===== config.mk =====
export PLATFORM = asap7
export DESIGN_NAME = stream_burst_reader
export DESIGN_NICKNAME = d
export VERILOG_FILES = /design/src/rtl/stream_burst_pkg.sv /design/src/rtl/stream_out_reg.sv /design/src/rtl/stream_burst_reader.sv
export SDC_FILE = /design/constraint.sdc
export NUM_CORES = 1
export LEC_CHECK = 0
export ABC_CLOCK_PERIOD_IN_PS = 273
export BUFFER_PORTS_ARGS = -buffer_cell BUFx4_ASAP7_75t_R
export CORE_ASPECT_RATIO = 0.75
export CORE_UTILIZATION = 50
export CORNER = TC
export DETAILED_ROUTE_END_ITERATION = 16
export HOLD_SLACK_MARGIN = 8.0
export PLACE_DENSITY = 0.8
export SYNTH_ARGS = -nofsm -noshare
export SYNTH_HDL_FRONTEND = slang
export SYNTH_HIERARCHICAL = 1
export SYNTH_MINIMUM_KEEP_SIZE = 0
export SYNTH_SLANG_ARGS = --single-unit

===== constraint.sdc =====
# times in ps, capacitances in fF
create_clock -name ap_clk -period 273 [get_ports ap_clk]
set_input_delay 68.25 -clock ap_clk [delete_from_list [all_inputs] [get_ports ap_clk]]
set_output_delay 68.25 -clock ap_clk [all_outputs]
set_load 1 [all_outputs]

===== src/rtl/stream_burst_pkg.sv =====
`default_nettype none
// ============================================================================
// Module  : stream_burst_pkg
// Brief   : Shared types and elaboration helpers for the stream burst reader.
// Revision: 1.0 - initial release
// ============================================================================
package stream_burst_pkg;

  typedef enum logic [0:0] {
    IDLE  = 1'b0,
    BURST = 1'b1
  } state_t;

  // Bits needed to hold TIMEOUT-1, the terminal timer value.
  function automatic int timer_width(input int timeout);
    return (timeout <= 2) ? 1 : $clog2(timeout);
  endfunction

  function automatic bit burst_len_legal(input int burst_len, input int count_w);
    return (burst_len >= 1) && (burst_len <= (2 ** count_w) - 1);
  endfunction

endpackage
`default_nettype wire


===== src/rtl/stream_out_reg.sv =====
`default_nettype none
// ============================================================================
// Module  : stream_out_reg
// Brief   : One-stage valid/ready output register carrying data plus last.
// Revision: 1.0 - initial release
// ============================================================================
module stream_out_reg #(
  parameter int WIDTH = 8
) (
  input  logic             clk,
  input  logic             rst_n,
  input  logic             load,
  input  logic [WIDTH-1:0] load_data,
  input  logic             load_last,
  output logic             stage_free,
  output logic [WIDTH-1:0] data,
  output logic             valid,
  output logic             last,
  input  logic             ready
);

  assign stage_free = !valid || ready;

  // Data and last only change on a load, so they hold while stalled.
  always_ff @(posedge clk or negedge rst_n) begin
    if (!rst_n) begin
      valid <= 1'b0;
      last  <= 1'b0;
      data  <= '0;
    end else if (load) begin
      valid <= 1'b1;
      last  <= load_last;
      data  <= load_data;
    end else if (ready) begin
      valid <= 1'b0;
    end
  end

endmodule
`default_nettype wire


===== src/rtl/stream_burst_reader.sv =====
`default_nettype none
// ============================================================================
// Module  : stream_burst_reader
// Brief   : Drains a FIFO stream into TLAST-framed bursts, gated on occupancy,
//           with a timeout flush. STREAM_BURST_STATS_EN adds burst counters.
// Revision: 1.0 - initial release
// ============================================================================
module stream_burst_reader
  import stream_burst_pkg::*;
#(
  parameter int WIDTH     = 8,
  parameter int COUNT_W   = 10,
  parameter int BURST_LEN = 16,
  parameter int TIMEOUT   = 256
) (
  input  logic               ap_clk,
  input  logic               ap_rst_n,
  input  logic [COUNT_W-1:0] count,
  input  logic [WIDTH-1:0]   in0_V_V_TDATA,
  input  logic               in0_V_V_TVALID,
  output logic               in0_V_V_TREADY,
  output logic [WIDTH-1:0]   out_V_V_TDATA,
  output logic               out_V_V_TVALID,
  input  logic               out_V_V_TREADY,
  output logic               out_V_V_TLAST,
  output logic               busy
`ifdef STREAM_BURST_STATS_EN
  ,
  output logic [31:0]        burst_cnt,
  output logic [15:0]        short_cnt
`endif
);

  localparam int TW = (timer_width(TIMEOUT) > COUNT_W) ? timer_width(TIMEOUT) : COUNT_W;
  localparam logic [COUNT_W-1:0] BURST_LEN_C = COUNT_W'(BURST_LEN);
  localparam logic [TW-1:0]      TIMER_LAST  = TW'((TIMEOUT == 0) ? 0 : TIMEOUT - 1);
  localparam bit                 TIMEOUT_EN  = (TIMEOUT != 0);

  if (!burst_len_legal(BURST_LEN, COUNT_W)) begin : g_bad_burst_len
    $error("stream_burst_reader: BURST_LEN out of range 1..2^COUNT_W-1");
  end

  state_t             state;
  logic [COUNT_W-1:0] rem;
  logic [TW-1:0]      timer;
  logic               stage_free;
  logic               accept;
  logic               last_beat;
  logic               full_start;
  logic               short_start;
  logic               chain;

  assign in0_V_V_TREADY = (state == BURST) && stage_free;
  assign accept         = in0_V_V_TVALID && in0_V_V_TREADY;
  assign last_beat      = (rem == COUNT_W'(1));
  assign full_start     = (state == IDLE) && (count >= BURST_LEN_C);
  assign short_start    = (state == IDLE) && !full_start && TIMEOUT_EN &&
                          (count != '0) && (timer == TIMER_LAST);
  // count still includes the beat being popped, so more than a full burst
  // must remain for the next one to follow without an input bubble.
  assign chain          = (count > BURST_LEN_C);
  assign busy           = (state == BURST) || out_V_V_TVALID;

  always_ff @(posedge ap_clk or negedge ap_rst_n) begin
    if (!ap_rst_n) begin
      state <= IDLE;
      rem   <= '0;
      timer <= '0;
    end else begin
      case (state)
        IDLE: begin
          if (full_start) begin
            rem   <= BURST_LEN_C;
            timer <= '0;
            state <= BURST;
          end else if (short_start) begin
            rem   <= count;
            timer <= '0;
            state <= BURST;
          end else if (count != '0) begin
            if (timer != '1) timer <= timer + TW'(1);
          end else begin
            timer <= '0;
          end
        end
        BURST: begin
          if (accept) begin
            if (last_beat && chain) begin
              rem <= BURST_LEN_C;
            end else begin
              rem <= rem - COUNT_W'(1);
              if (last_beat) state <= IDLE;
            end
          end
        end
        default: state <= IDLE;
      endcase
    end
  end

  stream_out_reg #(
    .WIDTH (WIDTH)
  ) u_out_reg (
    .clk        (ap_clk),
    .rst_n      (ap_rst_n),
    .load       (accept),
    .load_data  (in0_V_V_TDATA),
    .load_last  (last_beat),
    .stage_free (stage_free),
    .data       (out_V_V_TDATA),
    .valid      (out_V_V_TVALID),
    .last       (out_V_V_TLAST),
    .ready      (out_V_V_TREADY)
  );

`ifdef STREAM_BURST_STATS_EN
  always_ff @(posedge ap_clk or negedge ap_rst_n) begin
    if (!ap_rst_n) begin
      burst_cnt <= '0;
      short_cnt <= '0;
    end else begin
      if (out_V_V_TVALID && out_V_V_TREADY && out_V_V_TLAST && (burst_cnt != '1))
        burst_cnt <= burst_cnt + 32'd1;
      if (short_start && (short_cnt != '1))
        short_cnt <= short_cnt + 16'd1;
    end
  end
`endif

endmodule
`default_nettype wire


===== asap7_excerpts/config.mk =====
# Some lines of asap7/config.mk
# The design's config.mk overrides what is set with ?=.
export DONT_USE_CELLS          = *x1p*_ASAP7* *xp*_ASAP7*
export DONT_USE_CELLS          += SDF* ICG*
export IO_PLACER_H             ?= M4
export IO_PLACER_V             ?= M5
export MIN_ROUTING_LAYER       ?= M2
export MIN_CLK_ROUTING_LAYER   ?= M4
export MAX_ROUTING_LAYER       ?= M7

===== asap7_excerpts/tech.lef =====
# Some lines of asap7/lef/asap7_tech_1x_201209.lef
LAYER M2
  TYPE ROUTING ;
  DIRECTION HORIZONTAL ;
  WIDTH 0.018 ;
  PITCH 0.045 0.036 ;
END M2
LAYER M3
  TYPE ROUTING ;
  DIRECTION VERTICAL ;
  PITCH 0.036 ;
  WIDTH 0.018 ;
END M3
LAYER M4
  TYPE ROUTING ;
  DIRECTION HORIZONTAL ;
  PITCH 0.048 ;
  WIDTH 0.024 ;
END M4
LAYER M5
  TYPE ROUTING ;
  DIRECTION VERTICAL ;
  PITCH 0.048 ;
  WIDTH 0.024 ;
END M5
LAYER M6
  TYPE ROUTING ;
  DIRECTION HORIZONTAL ;
  PITCH 0.064 ;
  WIDTH 0.032 ;
END M6
LAYER M7
  TYPE ROUTING ;
  DIRECTION VERTICAL ;
  PITCH 0.064 ;
  WIDTH 0.032 ;
  TYPE ROUTING ;
  DIRECTION VERTICAL ;
END M7
# Some lines of asap7/lef/asap7sc7p5t_28_R_1x_220121a.lef
SITE asap7sc7p5t
  CLASS CORE ;
  SIZE 0.054 BY 0.270 ;
END asap7sc7p5t

===== asap7_excerpts/setRC.tcl =====
# Some lines of asap7/setRC.tcl
# Resistance in kohm and capacitance in fF, per um of wire. Final timing uses extracted values instead.
set_layer_rc -layer M2 -resistance 4.62311E-02 -capacitance 1.84542E-01
set_layer_rc -layer M3 -resistance 3.63251E-02 -capacitance 1.53955E-01
set_layer_rc -layer M4 -resistance 2.03083E-02 -capacitance 1.89434E-01
set_layer_rc -layer M5 -resistance 1.93005E-02 -capacitance 1.71593E-01
set_layer_rc -layer M6 -resistance 1.18619E-02 -capacitance 1.76146E-01
set_layer_rc -layer M7 -resistance 1.25311E-02 -capacitance 1.47030E-01
set_wire_rc -signal -resistance 3.23151E-02 -capacitance 1.73323E-01
set_wire_rc -clock -resistance 5.13971E-02 -capacitance 1.44549E-01

===== asap7_excerpts/cells.lib =====
/* An excerpt, not the whole library; the values are those that the flow read. Cells: for some kinds
   of gate, the type with the most total area after synthesis of run 1. Some cells of the worst
   setup path after synthesis of run 1 are included. Some of that path's arcs have their delay
   table, with only the index points near the path's slews and loads. Of an arc's conditions, only
   those that set its delay on the path are kept. Further tables are examples, with their first few
   index points only. All files have the units and conditions of the first. Other cells, attributes
   and tables are omitted. */
/* asap7/lib/NLDM/asap7sc7p5t_AO_RVT_TT_nldm_211120.lib.gz */
library (asap7sc7p5t_AO_RVT_TT_nldm_211120) {
  delay_model : table_lookup;
  capacitive_load_unit (1,ff);
  leakage_power_unit : "1pW";
  time_unit : "1ps";
  voltage_unit : "1V";
  nom_temperature : 25;
  nom_voltage : 0.7;
  operating_conditions (PVT_0P7V_25C) {
    process : 1;
    temperature : 25;
    voltage : 0.7;
  }
  lu_table_template (delay_template_7x7_x1) {
    variable_1 : input_net_transition;
    variable_2 : total_output_net_capacitance;
  }
  power_lut_template (power_template_7x7_x1) {
    variable_1 : input_transition_time;
    variable_2 : total_output_net_capacitance;
  }
  cell (AO21x1_ASAP7_75t_R) {
    area : 0.08748;
    leakage_power () {
      value : 121.333;
    }
    pin (Y) {
      direction : output;
      function : "(A1 * A2) + (B)";
      internal_power () {
        related_pin : "B";
        when : "(!A1 * !A2)";
        rise_power (power_template_7x7_x1) {
          index_1 ("5, 10");
          index_2 ("0.72, 1.44, 2.88");
          values ( \
            "0.101072, 0.105126, 0.108445", \
            "0.096912, 0.100737, 0.104178" \
          );
        }
      }
    }
    pin (A1) {
      direction : input;
      capacitance : 0.556025;
    }
    pin (A2) {
      direction : input;
      capacitance : 0.57002;
    }
    pin (B) {
      direction : input;
      capacitance : 0.570737;
    }
  }
  cell (AO221x2_ASAP7_75t_R) {
    area : 0.16038;
    pin (Y) {
      direction : output;
      function : "(A1 * A2) + (B1 * B2) + (C)";
      timing () {
        related_pin : "C";
        timing_sense : positive_unate;
        timing_type : combinational;
        when : "(A1 * !A2 * !B1 * !B2)";
        cell_rise (delay_template_7x7_x1) {
          index_1 ("10, 20, 40");
          index_2 ("1.44, 2.88, 5.76");
          values ( \
            "22.423, 25.9632, 32.172", \
            "25.9611, 29.4752, 35.6815", \
            "32.2918, 35.8479, 42.0706" \
          );
        }
      }
    }
    pin (A1) {
      direction : input;
      capacitance : 0.47135;
    }
    pin (A2) {
      direction : input;
      capacitance : 0.437134;
    }
    pin (B1) {
      direction : input;
      capacitance : 0.517559;
    }
    pin (B2) {
      direction : input;
      capacitance : 0.484716;
    }
    pin (C) {
      direction : input;
      capacitance : 0.481283;
    }
  }
}
/* asap7/lib/NLDM/asap7sc7p5t_INVBUF_RVT_TT_nldm_220122.lib.gz */
library (asap7sc7p5t_INVBUF_RVT_TT_nldm_211120) {
  lu_table_template (delay_template_7x7_x1) {
    variable_1 : input_net_transition;
    variable_2 : total_output_net_capacitance;
  }
  cell (BUFx3_ASAP7_75t_R) {
    area : 0.08748;
    pin (Y) {
      direction : output;
      function : "A";
      timing () {
        related_pin : "A";
        timing_sense : positive_unate;
        timing_type : combinational;
        cell_fall (delay_template_7x7_x1) {
          index_1 ("5, 10, 20, 40");
          index_2 ("1.44, 2.88, 5.76");
          values ( \
            "16.6395, 18.8667, 22.6254", \
            "18.3329, 20.5664, 24.3236", \
            "22.0225, 24.2364, 27.9728", \
            "28.2286, 30.5576, 34.4179" \
          );
        }
      }
    }
    pin (A) {
      direction : input;
      capacitance : 0.62959;
    }
  }
}
/* asap7/lib/NLDM/asap7sc7p5t_SEQ_RVT_TT_nldm_220123.lib */
library (asap7sc7p5t_SEQ_RVT_TT_nldm_220123) {
  power_lut_template (passive_power_template_7x1) {
    variable_1 : input_transition_time;
  }
  cell (DFFASRHQNx1_ASAP7_75t_R) {
    area : 0.37908;
    leakage_power () {
      value : 288.555;
    }
    pin (QN) {
      direction : output;
      function : "IQN";
    }
    pin (CLK) {
      direction : input;
      capacitance : 0.462899;
      internal_power () {
        when : "(!D * !RESETN * !SETN * !QN)";
        rise_power (passive_power_template_7x1) {
          index_1 ("5, 10");
          values ( \
            "0.267014, 0.264108" \
          );
        }
      }
    }
    pin (D) {
      direction : input;
      capacitance : 0.561679;
    }
    pin (RESETN) {
      direction : input;
      capacitance : 0.73979;
    }
    pin (SETN) {
      direction : input;
      capacitance : 1.07945;
    }
    ff (IQN,IQNN) {
      clear : "!SETN";
      clocked_on : "CLK";
      next_state : "!D";
      preset : "!RESETN";
    }
  }
}
/* asap7/lib/NLDM/asap7sc7p5t_SIMPLE_RVT_TT_nldm_211120.lib.gz */
library (asap7sc7p5t_SIMPLE_RVT_TT_nldm_211120) {
  lu_table_template (delay_template_7x7_x1) {
    variable_1 : input_net_transition;
    variable_2 : total_output_net_capacitance;
  }
  cell (AND2x2_ASAP7_75t_R) {
    area : 0.08748;
    leakage_power () {
      value : 149.786;
    }
    pin (Y) {
      direction : output;
      function : "(A * B)";
    }
    pin (A) {
      direction : input;
      capacitance : 0.483326;
    }
    pin (B) {
      direction : input;
      capacitance : 0.526322;
    }
  }
  cell (AND5x1_ASAP7_75t_R) {
    area : 0.11664;
    pin (Y) {
      direction : output;
      function : "(A * B * C * D * E)";
      timing () {
        related_pin : "D";
        timing_sense : positive_unate;
        timing_type : combinational;
        cell_rise (delay_template_7x7_x1) {
          index_1 ("40, 80");
          index_2 ("5.76, 11.52, 23.04");
          values ( \
            "66.12, 89.6583, 135.326", \
            "71.088, 94.7693, 140.462" \
          );
        }
      }
    }
    pin (A) {
      direction : input;
      capacitance : 0.515454;
    }
    pin (B) {
      direction : input;
      capacitance : 0.467662;
    }
    pin (C) {
      direction : input;
      capacitance : 0.466734;
    }
    pin (D) {
      direction : input;
      capacitance : 0.468173;
    }
    pin (E) {
      direction : input;
      capacitance : 0.505024;
    }
  }
  cell (OR2x2_ASAP7_75t_R) {
    area : 0.08748;
    pin (Y) {
      direction : output;
      function : "(A) + (B)";
      timing () {
        related_pin : "B";
        timing_sense : positive_unate;
        timing_type : combinational;
        cell_fall (delay_template_7x7_x1) {
          index_1 ("10, 20, 40");
          index_2 ("1.44, 2.88");
          values ( \
            "24.0987, 27.5225", \
            "27.3217, 30.7461", \
            "33.2661, 36.7419" \
          );
        }
      }
    }
    pin (A) {
      direction : input;
      capacitance : 0.506717;
    }
    pin (B) {
      direction : input;
      capacitance : 0.520764;
    }
  }
}

* Word level (Yosys, flattened, before mapping) *
Cells that the tools add are included.
W data, S select, Z words.

word-level totals
  flip-flop bits (word level) = 31
  output and inout bits = 12

cells by class
  $add $sub $neg = 2
  magnitude comparators = 2
  equal/unequal tests = 6
  mux-type cells = 17
  bitwise gates (word level) = 1
  reductions and logical operators = 15

operator list
  operator                 count
  $mux W10                 8
  $pmux W10 S2             1
  $add A10 B1 Y10 const B  1
  $eq A10 B1 Y1 const B    1
  $eq A10 B8 Y1 const B    1
  $ge A10 B5 Y1 const B    1
  $gt A10 B5 Y1 const B    1
  $ne A10 B10 Y1 const B   1
  $reduce_bool A10 Y1      1
  $sub A10 B1 Y10 const B  1
  $logic_and A1 B1 Y1      7
  $mux W1                  7
  $ne A4 B3 Y1 const B     1
  $reduce_and A2 Y1        2
  $ne A3 B3 Y1 const B     1
  $logic_not A1 Y1         2
  $logic_or A1 B1 Y1       2
  $ne A2 B1 Y1 const B     1
  $pmux W1 S2              1
  $reduce_bool A2 Y1       1
  $not A1 Y1               1

* Depth between registers and ports, before layout *
Gate-level depths: netlist of run 1.

  depth after elaboration = 9
  mapped depth = 8
  mapped depth without buffers = 6

* By module *
Netlist of run 1, hierarchy kept.

by module, submodules not included
  module               times used  cells each  area an instance (um^2)  sequential area each (um^2)
  stream_burst_reader  1           157         21.301                   7.961
  stream_out_reg       1           44          6.459                    3.791

* Worst setup path before layout of run 1 *
OpenSTA, ideal clock, no wires.

  path type = input port to flip-flop
  start point = input count[5]
  end point = register timer[2]
  library setup time = 20.6 ps
  data arrival time = 265.8 ps
  data required time = 252.4 ps
  slack = -13.4 ps
  stages = 6
  cell sequence = OR5x1 -> BUFx3 -> OR2x2 -> AOI22x1 -> AND5x1 -> AO221x2

on the way
  cells in the longest elaborated chain, start to end = 8
  elaborated cells between the ends (all ways) = 12
  those cells by class = order compare: 1; eq/ne: 1; mux: 3; reduce/logical: 7

RTL lines
  element                                                         line                       text
  start: declaration                                              stream_burst_reader.sv:18  input logic [COUNT_W-1:0] count,
  $ge A10 B5 Y1                                                   stream_burst_reader.sv:56  assign full_start = (state == IDLE) && (count >= BURST_LEN_C);
  $logic_and A1 B1 Y1                                             stream_burst_reader.sv:56
  $logic_not A1 Y1                                                stream_burst_reader.sv:57  assign short_start = (state == IDLE) && !full_start && TIMEOUT_EN &&
  $logic_and A1 B1 Y1 (2 in series)                               stream_burst_reader.sv:57
  $logic_and A1 B1 Y1                                             stream_burst_reader.sv:58  (count != '0) && (timer == TIMER_LAST);
  $ne A4 B3 Y1 (no source line) or $mux W10 (tied branches)       n/a
  $reduce_and A2 Y1 (no source line) or $mux W10 (tied branches)  n/a
  end signal: assignment                                          stream_burst_reader.sv:81  if (timer != '1) timer <= timer + TW'(1);
  end: declaration                                                stream_burst_reader.sv:45  logic [TW-1:0] timer;

Parallel ways exist; a longest one is shown, timed or not.
A chain may end at the register's enable or synchronous reset.

* Worst setup path in the final report of run 1 *
  start point = register state
  end point = output in0_V_V_TREADY

on the way
  cells in the longest elaborated chain, start to end = 1

RTL lines
  element                   line                       text
  start: declaration        stream_burst_reader.sv:43  state_t state;
  start signal: assignment  stream_burst_reader.sv:66  state <= IDLE;
  start signal: assignment  stream_burst_reader.sv:75  state <= BURST;
  start signal: assignment  stream_burst_reader.sv:79  state <= BURST;
  $logic_and A1 B1 Y1       stream_burst_reader.sv:53  assign in0_V_V_TREADY = (state == BURST) && stage_free;
  end: declaration          stream_burst_reader.sv:21  output logic in0_V_V_TREADY,

Every way passes these cells.

* Cells and area after synthesis of run 1, for the excerpt's cell types *
instances and area
  cell              count  total area (um^2)
  DFFASRHQNx1       31     11.751
  AO21x1            16     1.400
  AND2x2            15     1.312
  AO221x2           6      0.962
  OR2x2             6      0.525
  BUFx3             5      0.437
  AND5x1            3      0.350
  other types (25)  119    11.022
  all cells         201    27.760

* Slew, load and delay along the worst setup path after synthesis of run 1 *
OpenSTA, ideal clock, no wires.

start of the path
  path type = input port to flip-flop
  input arrival = 68.2 ps

arc by arc
  cell     pins   transitions  input slew (ps)  fanout  output load (fF)  arc delay (ps)
  OR5x1    E->Y   fall->fall   0.0              1       0.63              43.7
  BUFx3    A->Y   fall->fall   15.5             6       5.03              25.4
  OR2x2    B->Y   fall->fall   15.9             2       1.64              26.5
  AOI22x1  A2->Y  fall->rise   11.9             9       5.67              33.0
  AND5x1   D->Y   rise->rise   58.7             1       0.47              46.8
  AO221x2  C->Y   rise->rise   15.3             1       0.56              22.1

end of the path
  data arrival time = 265.8 ps
  data required time = 252.4 ps
  slack = -13.4 ps

==> results of run 1 <==
[critical path: stages (launching register included)]
cell         delay [ps]
DFFASRHQNx1          78
INVx2                25
AND2x2               23
BUFx4                23
[through the flow]
stage | hold WS (ps) | setup WS, ps | setup TNS, ps | total power [mW] | instances
2_1_floorplan | 47.09 | -13.08 | -75.86 | 0.1820 | 230
3_3_place_gp | 70.24 | -26.73 | -408.9 | 0.2158 | 322
3_5_place_dp | 70.44 | -30.40 | -453.1 | 0.2174 | 322
4_1_cts | 26.01 | 0.9321 | 0 | 0.3061 | 330
5_1_grt | 21.09 | -1.879 | -1.879 | 0.3169 | 336
6_report | 21.92 | 4.654 | 0 | 0.3070 | 336
[cell families after synthesis]
kind of cell / Yosys count / share of synthesized area
buffers and inverters: 37 / 0.08403
DFF: 31 / 0.4233
other: 2 / 0.003151
AOI/OAI and AO/OA: 59 / 0.2426
xor gates and xnor gates: 1 / 0.005777
and+or+nand+nor: 71 / 0.2411
[state kept, by name, summed over array words and instances, names as in the netlist]
name	cells
rem	10
u_out_reg/last	1
state	1
timer	10
u_out_reg/data	8
u_out_reg/valid	1
[layout make-up]
| class | instances | area (µm²) | share of cell area |
|---|---|---|---|
| clock buffers | 7 | 0.7436 | 0.02054 |
| inverters | 26 | 1.196 | 0.03302 |
| multi-input cells | 132 | 13.75 | 0.3798 |
| flip-flops and latches | 31 | 11.75 | 0.3246 |
| well taps | 46 | 1.341 | 0.03705 |
| tie cells | 31 | 1.356 | 0.03745 |
| repair buffers | 63 | 6.065 | 0.1675 |
[metal layers]
layer / GRT usage / vias up / routed length, µm / share of wire
M3: 0.1498 / 185 / 256 / 0.45
M2: 0.1951 / 1207 / 225 / 0.39
M5: 0.01774 / 0 / 9 / 0.016
M6: 0 / 0 / 0 / 0
M1: - / 851 / - / -
M4: 0.03196 / 13 / 81 / 0.14
M7: 0 / - / 0 / 0
[how the worst max path moves through the flow]
| stage | from | end | slack, ps | cells after the start |
|---|---|---|---|---|
| global route | state$_DFF_PN0_ | in0_V_V_TREADY | -2 | 3 |
| finish | state$_DFF_PN0_ | in0_V_V_TREADY | 5 | 3 |
| global placement | count[5] | timer[4]$_DFFE_PN0P_ | -27 | 6 |
| CTS | timer[2]$_DFFE_PN0P_ | rem[0]$_DFFE_PN0P_ | 0.9 | 5 |
| detailed placement | count[5] | timer[3]$_DFFE_PN0P_ | -30 | 6 |
| floorplan | count[5] | timer[2]$_DFFE_PN0P_ | -13 | 6 |
[where the power goes]
part / leakage, nW / internal (mW) / switching, mW / total, mW
sequential: 5.20 / 0.116 / 0.00949 / 0.126
combinational: 25.0 / 0.0481 / 0.0420 / 0.0901
clock: 0.887 / 0.0461 / 0.0450 / 0.0911
total: 31.1 / 0.210 / 0.0964 / 0.307
[layout by cell type, fill, tap and decap left out]
master and instances:
BUFx4 32, DFFASRHQNx1 31, TIEHIx1 31, BUFx3 29, INVx1 23, AO21x1 16
AND2x2 15, AND3x1 11, NOR2x1 10, AO21x2 9, AND4x1 8, AOI21x1 8
AO221x2 7, OR2x2 6, OAI21x1 6, NAND2x1 6, BUFx2 5, AOI22x1 4
OR3x1 4, OA21x2 4, AND5x1 3, OR4x1 3, INVx2 2, OR4x2 2
AO32x1 2, OA211x2 2, NAND3x1 1, OR5x1 1, NOR3x1 1, AO211x2 1
AO22x1 1, XNOR2x2 1, BUFx10 1, BUFx8 1, BUFx4f 1, BUFx6f 1
INVx3 1
[what timing repair did]
item / CTS / global route
endpoints found under the setup margin: 3 / 5
hold endpoints to repair: 0 / 0
resized for setup: 2 / 1
hold buffers: 0 / 0
pin swaps: 3 / 0
setup buffers: 2 / 5
gates cloned: 0 / 1
==> flow_summary.yaml, run 1 <==
outcome:
  run_status: "finished, final reports clean"
timing:
  max_freq_mhz: 3727
  post_layout_minimum_cycle_time_ps: 268.3
  timing.final.hold_violations: 0
  report.final.slew_viol_count: 0
  finalCritPeriodShare: 0.9830
  finalSetupViolCount: 0
  tightestPinTransition_ps: 89.16
  finClkSkew_ps: 4.616
  max_slew_margin: 0.7214
cts:
  tritoncts_clock_tree: "done"
  skew_pair_late_insertion_delay_ps: 51
  cts.htree.levels: 2
  clock_tree.root_cell: "BUFx2"
  cts.sink_count: 31
  cts-root-to-sink-buffers: 2
  path_clk_slew_ps: 29
  tritoncts.num_buffers: 5
yosys:
  number_of_storage_elements_in_the_synthesis_netlist: 31
  mappedNetlistArea_um2: 27.76
  ys.flop_type: "DFFASRHQNx1"
  synthCells: 201
  synth.distinct_cells: 32
  synthDominantCellAreaShare: 0.4233
  postSynth.asyncResetShare: 1.000
  post_synth_most_frequent_cells: "DFFASRHQNx1, INVx1, AO21x1"
  post_synth.cell_area_avg_um2: 0.1381
  synth_top_area_cell: "DFFASRHQNx1"
  post-synth-top-count-cell: "DFFASRHQNx1"
  synth_area_leaders: "DFFASRHQNx1, AO21x1, AND2x2, INVx1, AND3x1"
  synth.yosys.seq_area_share: 0.4233
  yosysWarningCount: 33
route:
  via_count: 2256
  first_pass_iters: 3
  avgRoutedWirePerCell_um: 1.702
  detail_route.iter0.violations: 36
  drt_wl_total_um: 572
  vias_per_cell: 6.714
  drt_drc_violations_left: 0
  final_antenna_net_count: 0
finish:
  layout.core_utilization: 0.6833
  fin_area_um2: 36.20
  antenna_cells: 0
  fillers: 289
  net_total_in_the_final_layout: 312
  layout-drive-gt1-share: 0.4138
  area_growth_pct: 30.41
run:
  max_cap_violations: 0
power_and_ir_drop:
  power_per_cell_area_mw_per_mm2: 8479
  power.leakage_nw: 31.07
  vdd_drop_max_v: 0.003220
floorplanning:
  height_of_the_die_um: 8.452
  start_util: 0.5239
  num_io_pins: 34
  std_cell_rows: 23
  dieArea_um2: 89.62
  floorplan.die.width_um: 10.60
  core_area_um2: 52.98
place:
  placed_cell_area_um2: 34.74
  dp_hpwl_um: 418.5
  place.port_buffers: 33
  finalWeightedCongestion: 0.4953
grt:
  grt_remaining_overflow: 0
  grt_pass1_vias: 1970
  global_route.usage.total: 0.08055
  pin_count_of_the_biggest_net_entering_global_routing: 32
  grt_first_pass_wirelength_um: 921
critical_path:
  setup.worst_path.class: "register to output pin"
  setup.worst_path.start_class: "register"
  rr_endpoint: "rem[9]$_DFFE_PN0P_"
  cp.arrival_ps: 200
  r2r.worst_path.cells: 8
  ff2ff_setup_slack_ps: 11
  worst-path-max-fanout: 5
  regToRegStartpoint: "u_out_reg/valid$_DFFE_PN0P_"
  crit_path_end_kind: "output pin"
  required_ps: 205
min_path:
  hold_path_class: "input port to asynchronous set/reset pin"
Note: power is estimated with default switching activity, not from simulation.
==> inputs of run 2 (changes only) <==
--- a/config.mk
+++ b/config.mk
@@ -10,6 +10,7 @@
 export CORE_ASPECT_RATIO = 0.75
 export CORE_UTILIZATION = 50
 export CORNER = TC
+export CTS_BUF_LIST = BUFx2_ASAP7_75t_R
 export DETAILED_ROUTE_END_ITERATION = 16
 export HOLD_SLACK_MARGIN = 8.0
 export PLACE_DENSITY = 0.8
==> run 2 against run 1 <==
  * Wire length is 1.0% lower
  * Sequential power barely moved
  * Sequential share of layout area increased by 0.24 points
  * Hold slack better by 0.52 ps
  * Via count about the same
  * Non-clock buffer count unchanged
  * Count of clock-buffer cells in the layout is 2 lower
  * Combinational power barely moved
  * Critical path depth unchanged
  * Largest cell class unchanged
  * Highest routed layer unchanged
==> flow_summary.yaml, run 2 (same netlist as run 1, synthesis figures left out) <==
timing:
  max_freq_mhz: 3731
  max_slew_margin: 0.7262
  tightestPinTransition_ps: 87.62
  report.final.slew_viol_count: 0
  post_layout_minimum_cycle_time_ps: 268.0
  timing.final.hold_violations: 0
  finClkSkew_ps: 4.980
  finalSetupViolCount: 0
  layout_setup_ws_ps: 4.954
  finalCritPeriodShare: 0.9819
critical_path:
  critPathMaxStageDelay_ps: 78
  cp.arrival_ps: 200
  ff2ff_setup_slack_ps: 11
  crit_path_top_delay_cell: "DFFASRHQNx1"
  worst-path-max-fanout: 5
  setup.worst_path.start_class: "register"
  crit_path_end_kind: "output pin"
  setup.worst_path.class: "register to output pin"
  critical_path_cell_sequence: "INVx2 -> AND2x2 -> BUFx4"
  required_ps: 205
route:
  vias_per_cell: 6.711
  first_pass_iters: 4
  drt_drc_violations_left: 0
  detail_route.iter0.violations: 32
  wl_m4_um: 76
  drt_wl_total_um: 566
  avgRoutedWirePerCell_um: 1.685
  detail_route.wirelength.m2_um: 226
  m3_length_um: 253
  dr.max_layer_used: "M5"
  via_count: 2255
  final_antenna_net_count: 0
finish:
  layout.core_utilization: 0.6783
  fillers: 285
  fin_area_um2: 35.94
  final_cells: 336
  layout_common_cells: "BUFx4, DFFASRHQNx1, TIEHIx1"
  layout_top_registers: "rem x10, timer x10, u_out_reg/data x8"
  antenna_cells: 0
  leading_cell_type_in_the_layout_fill_and_taps_excluded: "BUFx4"
  layout-drive-gt1-share: 0.4138
  area_growth_pct: 29.47
  net_total_in_the_final_layout: 312
place:
  placed_cell_area_um2: 34.74
  finalWeightedCongestion: 0.4953
  dp_hpwl_um: 418.5
  place.port_buffers: 33
  pre_cts_slack_ps: -30.40
  numPlacedInstances: 322
grt:
  global_route.usage.total: 0.07932
  pin_count_of_the_biggest_net_entering_global_routing: 32
  grt_first_pass_wirelength_um: 910
  grt_pass1_vias: 1965
  grt_remaining_overflow: 0
cts:
  cts.sink_count: 31
  cts.htree.levels: 2
  cts-root-to-sink-buffers: 2
  tritoncts_clock_tree: "done"
  clock_tree.root_cell: "BUFx2"
  tritoncts.num_buffers: 5
  path_clk_slew_ps: 29
  skew_pair_late_insertion_delay_ps: 51
  postCtsHoldBufs: 0
run:
  max_cap_violations: 0
floorplanning:
  start_util: 0.5239
  height_of_the_die_um: 8.452
  floorplan.die.width_um: 10.60
  core_area_um2: 52.98
  dieArea_um2: 89.62
  std_cell_rows: 23
  num_io_pins: 34
power_and_ir_drop:
  p_total_mw: 0.2821
  power.leakage_nw: 30.62
  p_sw_mw: 0.09718
  vdd_drop_max_v: 0.002854
  seq_power_share: 0.446
  combPwrFrac: 0.320
  power.clock.fraction: 0.234
  power_per_cell_area_mw_per_mm2: 7850
  power.internal_mw: 0.1849
  netSwitchingFraction: 0.3445
outcome:
  run_status: "finished, final reports clean"
min_path:
  hold_path_class: "input port to asynchronous set/reset pin"
## run 2: changes by cell type in the layout (fill, tap and decap cells not counted), sizes merged
cell	change
INV	+2
BUF	-2
## run 2: critical path, delay by kind of cell, from the launching register on
kind          cells  cell delay, ps
flops             1              78
buf+inv           2              48
simple gates      1              23
## run 2: power groups by stage
stage,logic (mW),clock network [mW],registers [mW]
2_1_floorplan,0.0482,0,0.134
3_3_place_gp,0.0870,0,0.129
3_5_place_dp,0.0883,0,0.129
4_1_cts,0.0890,0.0664,0.126
5_1_grt,0.0942,0.0707,0.127
6_report,0.0903,0.0662,0.126
## run 2: routing by layer
layer | vias to the layer above | track usage
M7 | - | 0
M6 | 0 | 0
M5 | 0 | 0.01774
M4 | 14 | 0.03014
M3 | 167 | 0.1469
M2 | 1223 | 0.1938
M1 | 851 | -
## run 2: area by class of cell
type / instances / area, µm² / share of cell area
tap: 46 / 1.341 / 0.03732
sequential: 31 / 11.75 / 0.3270
clock inverter: 2 / 0.1166 / 0.003245
multi-input combinational: 132 / 13.75 / 0.3826
timing repair buffer: 63 / 6.065 / 0.1688
inverter: 26 / 1.196 / 0.03327
tie: 31 / 1.356 / 0.03773
clock buffer: 5 / 0.3645 / 0.01014
## run 2: final timing paths
check                                            start                           to  cells after the start
max                                    state$_DFF_PN0_               in0_V_V_TREADY                      3
min in group ap_clk                     out_V_V_TREADY  u_out_reg/valid$_DFFE_PN0P_                      3
max in group asynchronous                     ap_rst_n              state$_DFF_PN0_                      1
max reg2reg                u_out_reg/valid$_DFFE_PN0P_           rem[9]$_DFFE_PN0P_                      8
min reg2reg                         rem[4]$_DFFE_PN0P_           rem[4]$_DFFE_PN0P_                      1
min                                           ap_rst_n           rem[0]$_DFFE_PN0P_                      1
## run 2: timing repair
item | 4_1_cts | 5_1_grt
setup buffers | 2 | 5
gates cloned | 0 | 1
endpoints found under the setup margin | 3 | 5
resized for setup | 2 | 1
pin swaps | 3 | 0
## run 2: through the flow
stage	hold slack [ps]	TNS [ps]
2_1_floorplan	47.09	-75.86
3_3_place_gp	70.24	-408.9
3_5_place_dp	70.44	-453.1
4_1_cts	24.97	0
5_1_grt	21.88	-1.382
6_report	22.43	0
==> inputs of run 3 (changes only) <==
--- a/config.mk
+++ b/config.mk
@@ -5,7 +5,7 @@
 export SDC_FILE = /design/constraint.sdc
 export NUM_CORES = 1
 export LEC_CHECK = 0
-export ABC_CLOCK_PERIOD_IN_PS = 273
+export ABC_CLOCK_PERIOD_IN_PS = 285
 export BUFFER_PORTS_ARGS = -buffer_cell BUFx4_ASAP7_75t_R
 export CORE_ASPECT_RATIO = 0.75
 export CORE_UTILIZATION = 50
@@ -13,7 +13,7 @@
 export CTS_BUF_LIST = BUFx2_ASAP7_75t_R
 export DETAILED_ROUTE_END_ITERATION = 16
 export HOLD_SLACK_MARGIN = 8.0
-export PLACE_DENSITY = 0.8
+export PLACE_DENSITY = 0.77
 export SYNTH_ARGS = -nofsm -noshare
 export SYNTH_HDL_FRONTEND = slang
 export SYNTH_HIERARCHICAL = 1
==> constraint.sdc (replaced) <==
# times in ps, capacitances in fF
create_clock -name ap_clk -period 285 [get_ports ap_clk]
set_input_delay 71.25 -clock ap_clk [delete_from_list [all_inputs] [get_ports ap_clk]]
set_output_delay 71.25 -clock ap_clk [all_outputs]
set_load 1 [all_outputs]
==> run 3 against run 2 <==
  * Count of clock-buffer cells in the layout stayed put
  * Setup slack better by 8.2 ps
  * Register-to-register slack better by 9 ps
  * Clock power is 2% higher
  * Critical path type unchanged
  * Largest cell class unchanged
  * Largest power group unchanged
==> flow_summary.yaml, run 3 (same netlist as run 1, synthesis figures left out) <==
route:
  detail_route.wirelength.m2_um: 196
  wl_m4_um: 57
  via_count: 2168
  drt_wl_total_um: 551
  vias_per_cell: 6.610
  drt_drc_violations_left: 0
  detail_route.iter0.violations: 63
  final_antenna_net_count: 0
  avgRoutedWirePerCell_um: 1.680
  first_pass_iters: 4
  m3_length_um: 265
cts:
  cts_resized: 0
  path_clk_slew_ps: 30
  cts.sink_count: 31
  cts_setup_buffers: 0
  clock_tree.root_cell: "BUFx2"
  skew_pair_late_insertion_delay_ps: 52
  cts-root-to-sink-buffers: 2
  postCtsHoldBufs: 0
  cts.htree.levels: 2
  tritoncts_clock_tree: "done"
  tritoncts.num_buffers: 5
critical_path:
  regToRegStartpoint: "timer[1]$_DFFE_PN0P_"
  ff2ff_setup_slack_ps: 19
  rr_endpoint: "rem[0]$_DFFE_PN0P_"
  critPathTopFamily: "flip-flops"
  critical_path_cell_sequence: "INVx1 -> OR2x2 -> BUFx4"
  required_ps: 214
  critPathMaxStageDelay_ps: 66
  crit_path_top_delay_cell: "DFFASRHQNx1"
  worst-path-max-fanout: 4
  critical_path_depth: 3
  setup.worst_path.class: "register to output pin"
  setup.worst_path.start_class: "register"
  crit_path_end_kind: "output pin"
  cp.arrival_ps: 201
  r2r.worst_path.cells: 5
  timing.critical_path.buf_inv: 2
power_and_ir_drop:
  seq_power_share: 0.446
  power.clock.fraction: 0.249
  p_sw_mw: 0.09483
  netSwitchingFraction: 0.3496
  power.leakage_nw: 29.43
  power.internal_mw: 0.1764
  power_per_cell_area_mw_per_mm2: 7712
  vdd_drop_max_v: 0.003173
  combPwrFrac: 0.305
run:
  max_cap_violations: 0
floorplanning:
  std_cell_rows: 23
  height_of_the_die_um: 8.452
  floorplan.die.width_um: 10.60
  num_io_pins: 34
  start_util: 0.5239
  core_area_um2: 52.98
  dieArea_um2: 89.62
finish:
  net_total_in_the_final_layout: 303
  layout-drive-gt1-share: 0.3901
  antenna_cells: 0
  leading_cell_type_in_the_layout_fill_and_taps_excluded: "BUFx4"
  area_growth_pct: 26.68
  final_cells: 328
  layout_top_registers: "rem x10, timer x10, u_out_reg/data x8"
  layout.core_utilization: 0.6637
  layout_common_cells: "BUFx4, DFFASRHQNx1, TIEHIx1"
grt:
  grt_pass1_vias: 2032
  pin_count_of_the_biggest_net_entering_global_routing: 32
  grt_util_m4: 0.02374
  global_route.usage.total: 0.07992
  gr-usage-m3: 0.1603
  top_usage_layer: "M2"
  grt_first_pass_wirelength_um: 889
  gr-usage-m2: 0.1723
  grt_remaining_overflow: 0
timing:
  rsz0062_at_grt: "false"
  finClkSkew_ps: 5.845
  post_layout_minimum_cycle_time_ps: 271.8
  max_slew_margin: 0.7341
  max_freq_mhz: 3679
  tightestPinTransition_ps: 85.08
  finalCritPeriodShare: 0.9539
  report.final.slew_viol_count: 0
  timing.final.hold_violations: 0
  finalSetupViolCount: 0
place:
  finalWeightedCongestion: 0.5317
  place.port_buffers: 33
  dp_hpwl_um: 417.4
  numPlacedInstances: 321
outcome:
  run_status: "finished, final reports clean"
min_path:
  hold_path_class: "input port to asynchronous set/reset pin"
run 3: cell count changes in the layout (fill, tap and decap cells not counted):
cell,before,now
AO221x2,7,6
BUFx6f,1,2
INVx2,4,2
BUFx3,29,20
INVx1,23,25
BUFx4f,1,0
INVx3,1,2
BUFx4,32,33
run 3: how the worst max path moves through the flow:
stage,start,end,slack (ps)
final,state$_DFF_PN0_,busy,13
after CTS,u_out_reg/valid$_DFFE_PN0P_,in0_V_V_TREADY,2
after global routing,state$_DFF_PN0_,busy,5
after detailed placement,count[5],rem[8]$_DFFE_PN0P_,-14
after global placement,count[5],rem[0]$_DFFE_PN0P_,-12
after floorplan,count[5],timer[2]$_DFFE_PN0P_,-4
run 3: cell type report:
class                      instances  area (µm²)
fill                             293       17.82
multi-input combinational        131       13.59
sequential                        31       11.75
timing repair buffer              55       5.409
tie                               31       1.356
tap                               46       1.341
inverter                          26       1.166
clock buffer                       5      0.3645
clock inverter                     3      0.1895
run 3: per-layer routing:
metal  vias to the layer above  share of wire
M5                           0          0.058
M6                           0              0
M3                         157           0.48
M1                         830              -
M7                           -              0
M4                          31           0.10
M2                        1150           0.36
run 3: power groups by stage:
stage	clock network [mW]	logic, mW	registers (mW)
floorplan	0	0.0461	0.128
global placement	0	0.0829	0.124
detailed placement	0	0.0829	0.124
CTS	0.0681	0.0832	0.121
global route	0.0720	0.0865	0.122
finish	0.0675	0.0828	0.121
run 3: per-stage QoR:
step	setup WS (ps)	total power, mW	setup TNS (ps)	hold slack, ps	area, µm²
final	13.15	0.2712	0	21.92	35.17
after global routing	4.502	0.2800	0	23.89	35.17
after CTS	2.296	0.2721	0	25.81	35.25
after detailed placement	-14.10	0.2070	-163.3	71.74	34.70
after global placement	-12.22	0.2064	-131.0	70.25	34.70
after floorplan	-4.259	0.1742	-13.68	50.09	29.03
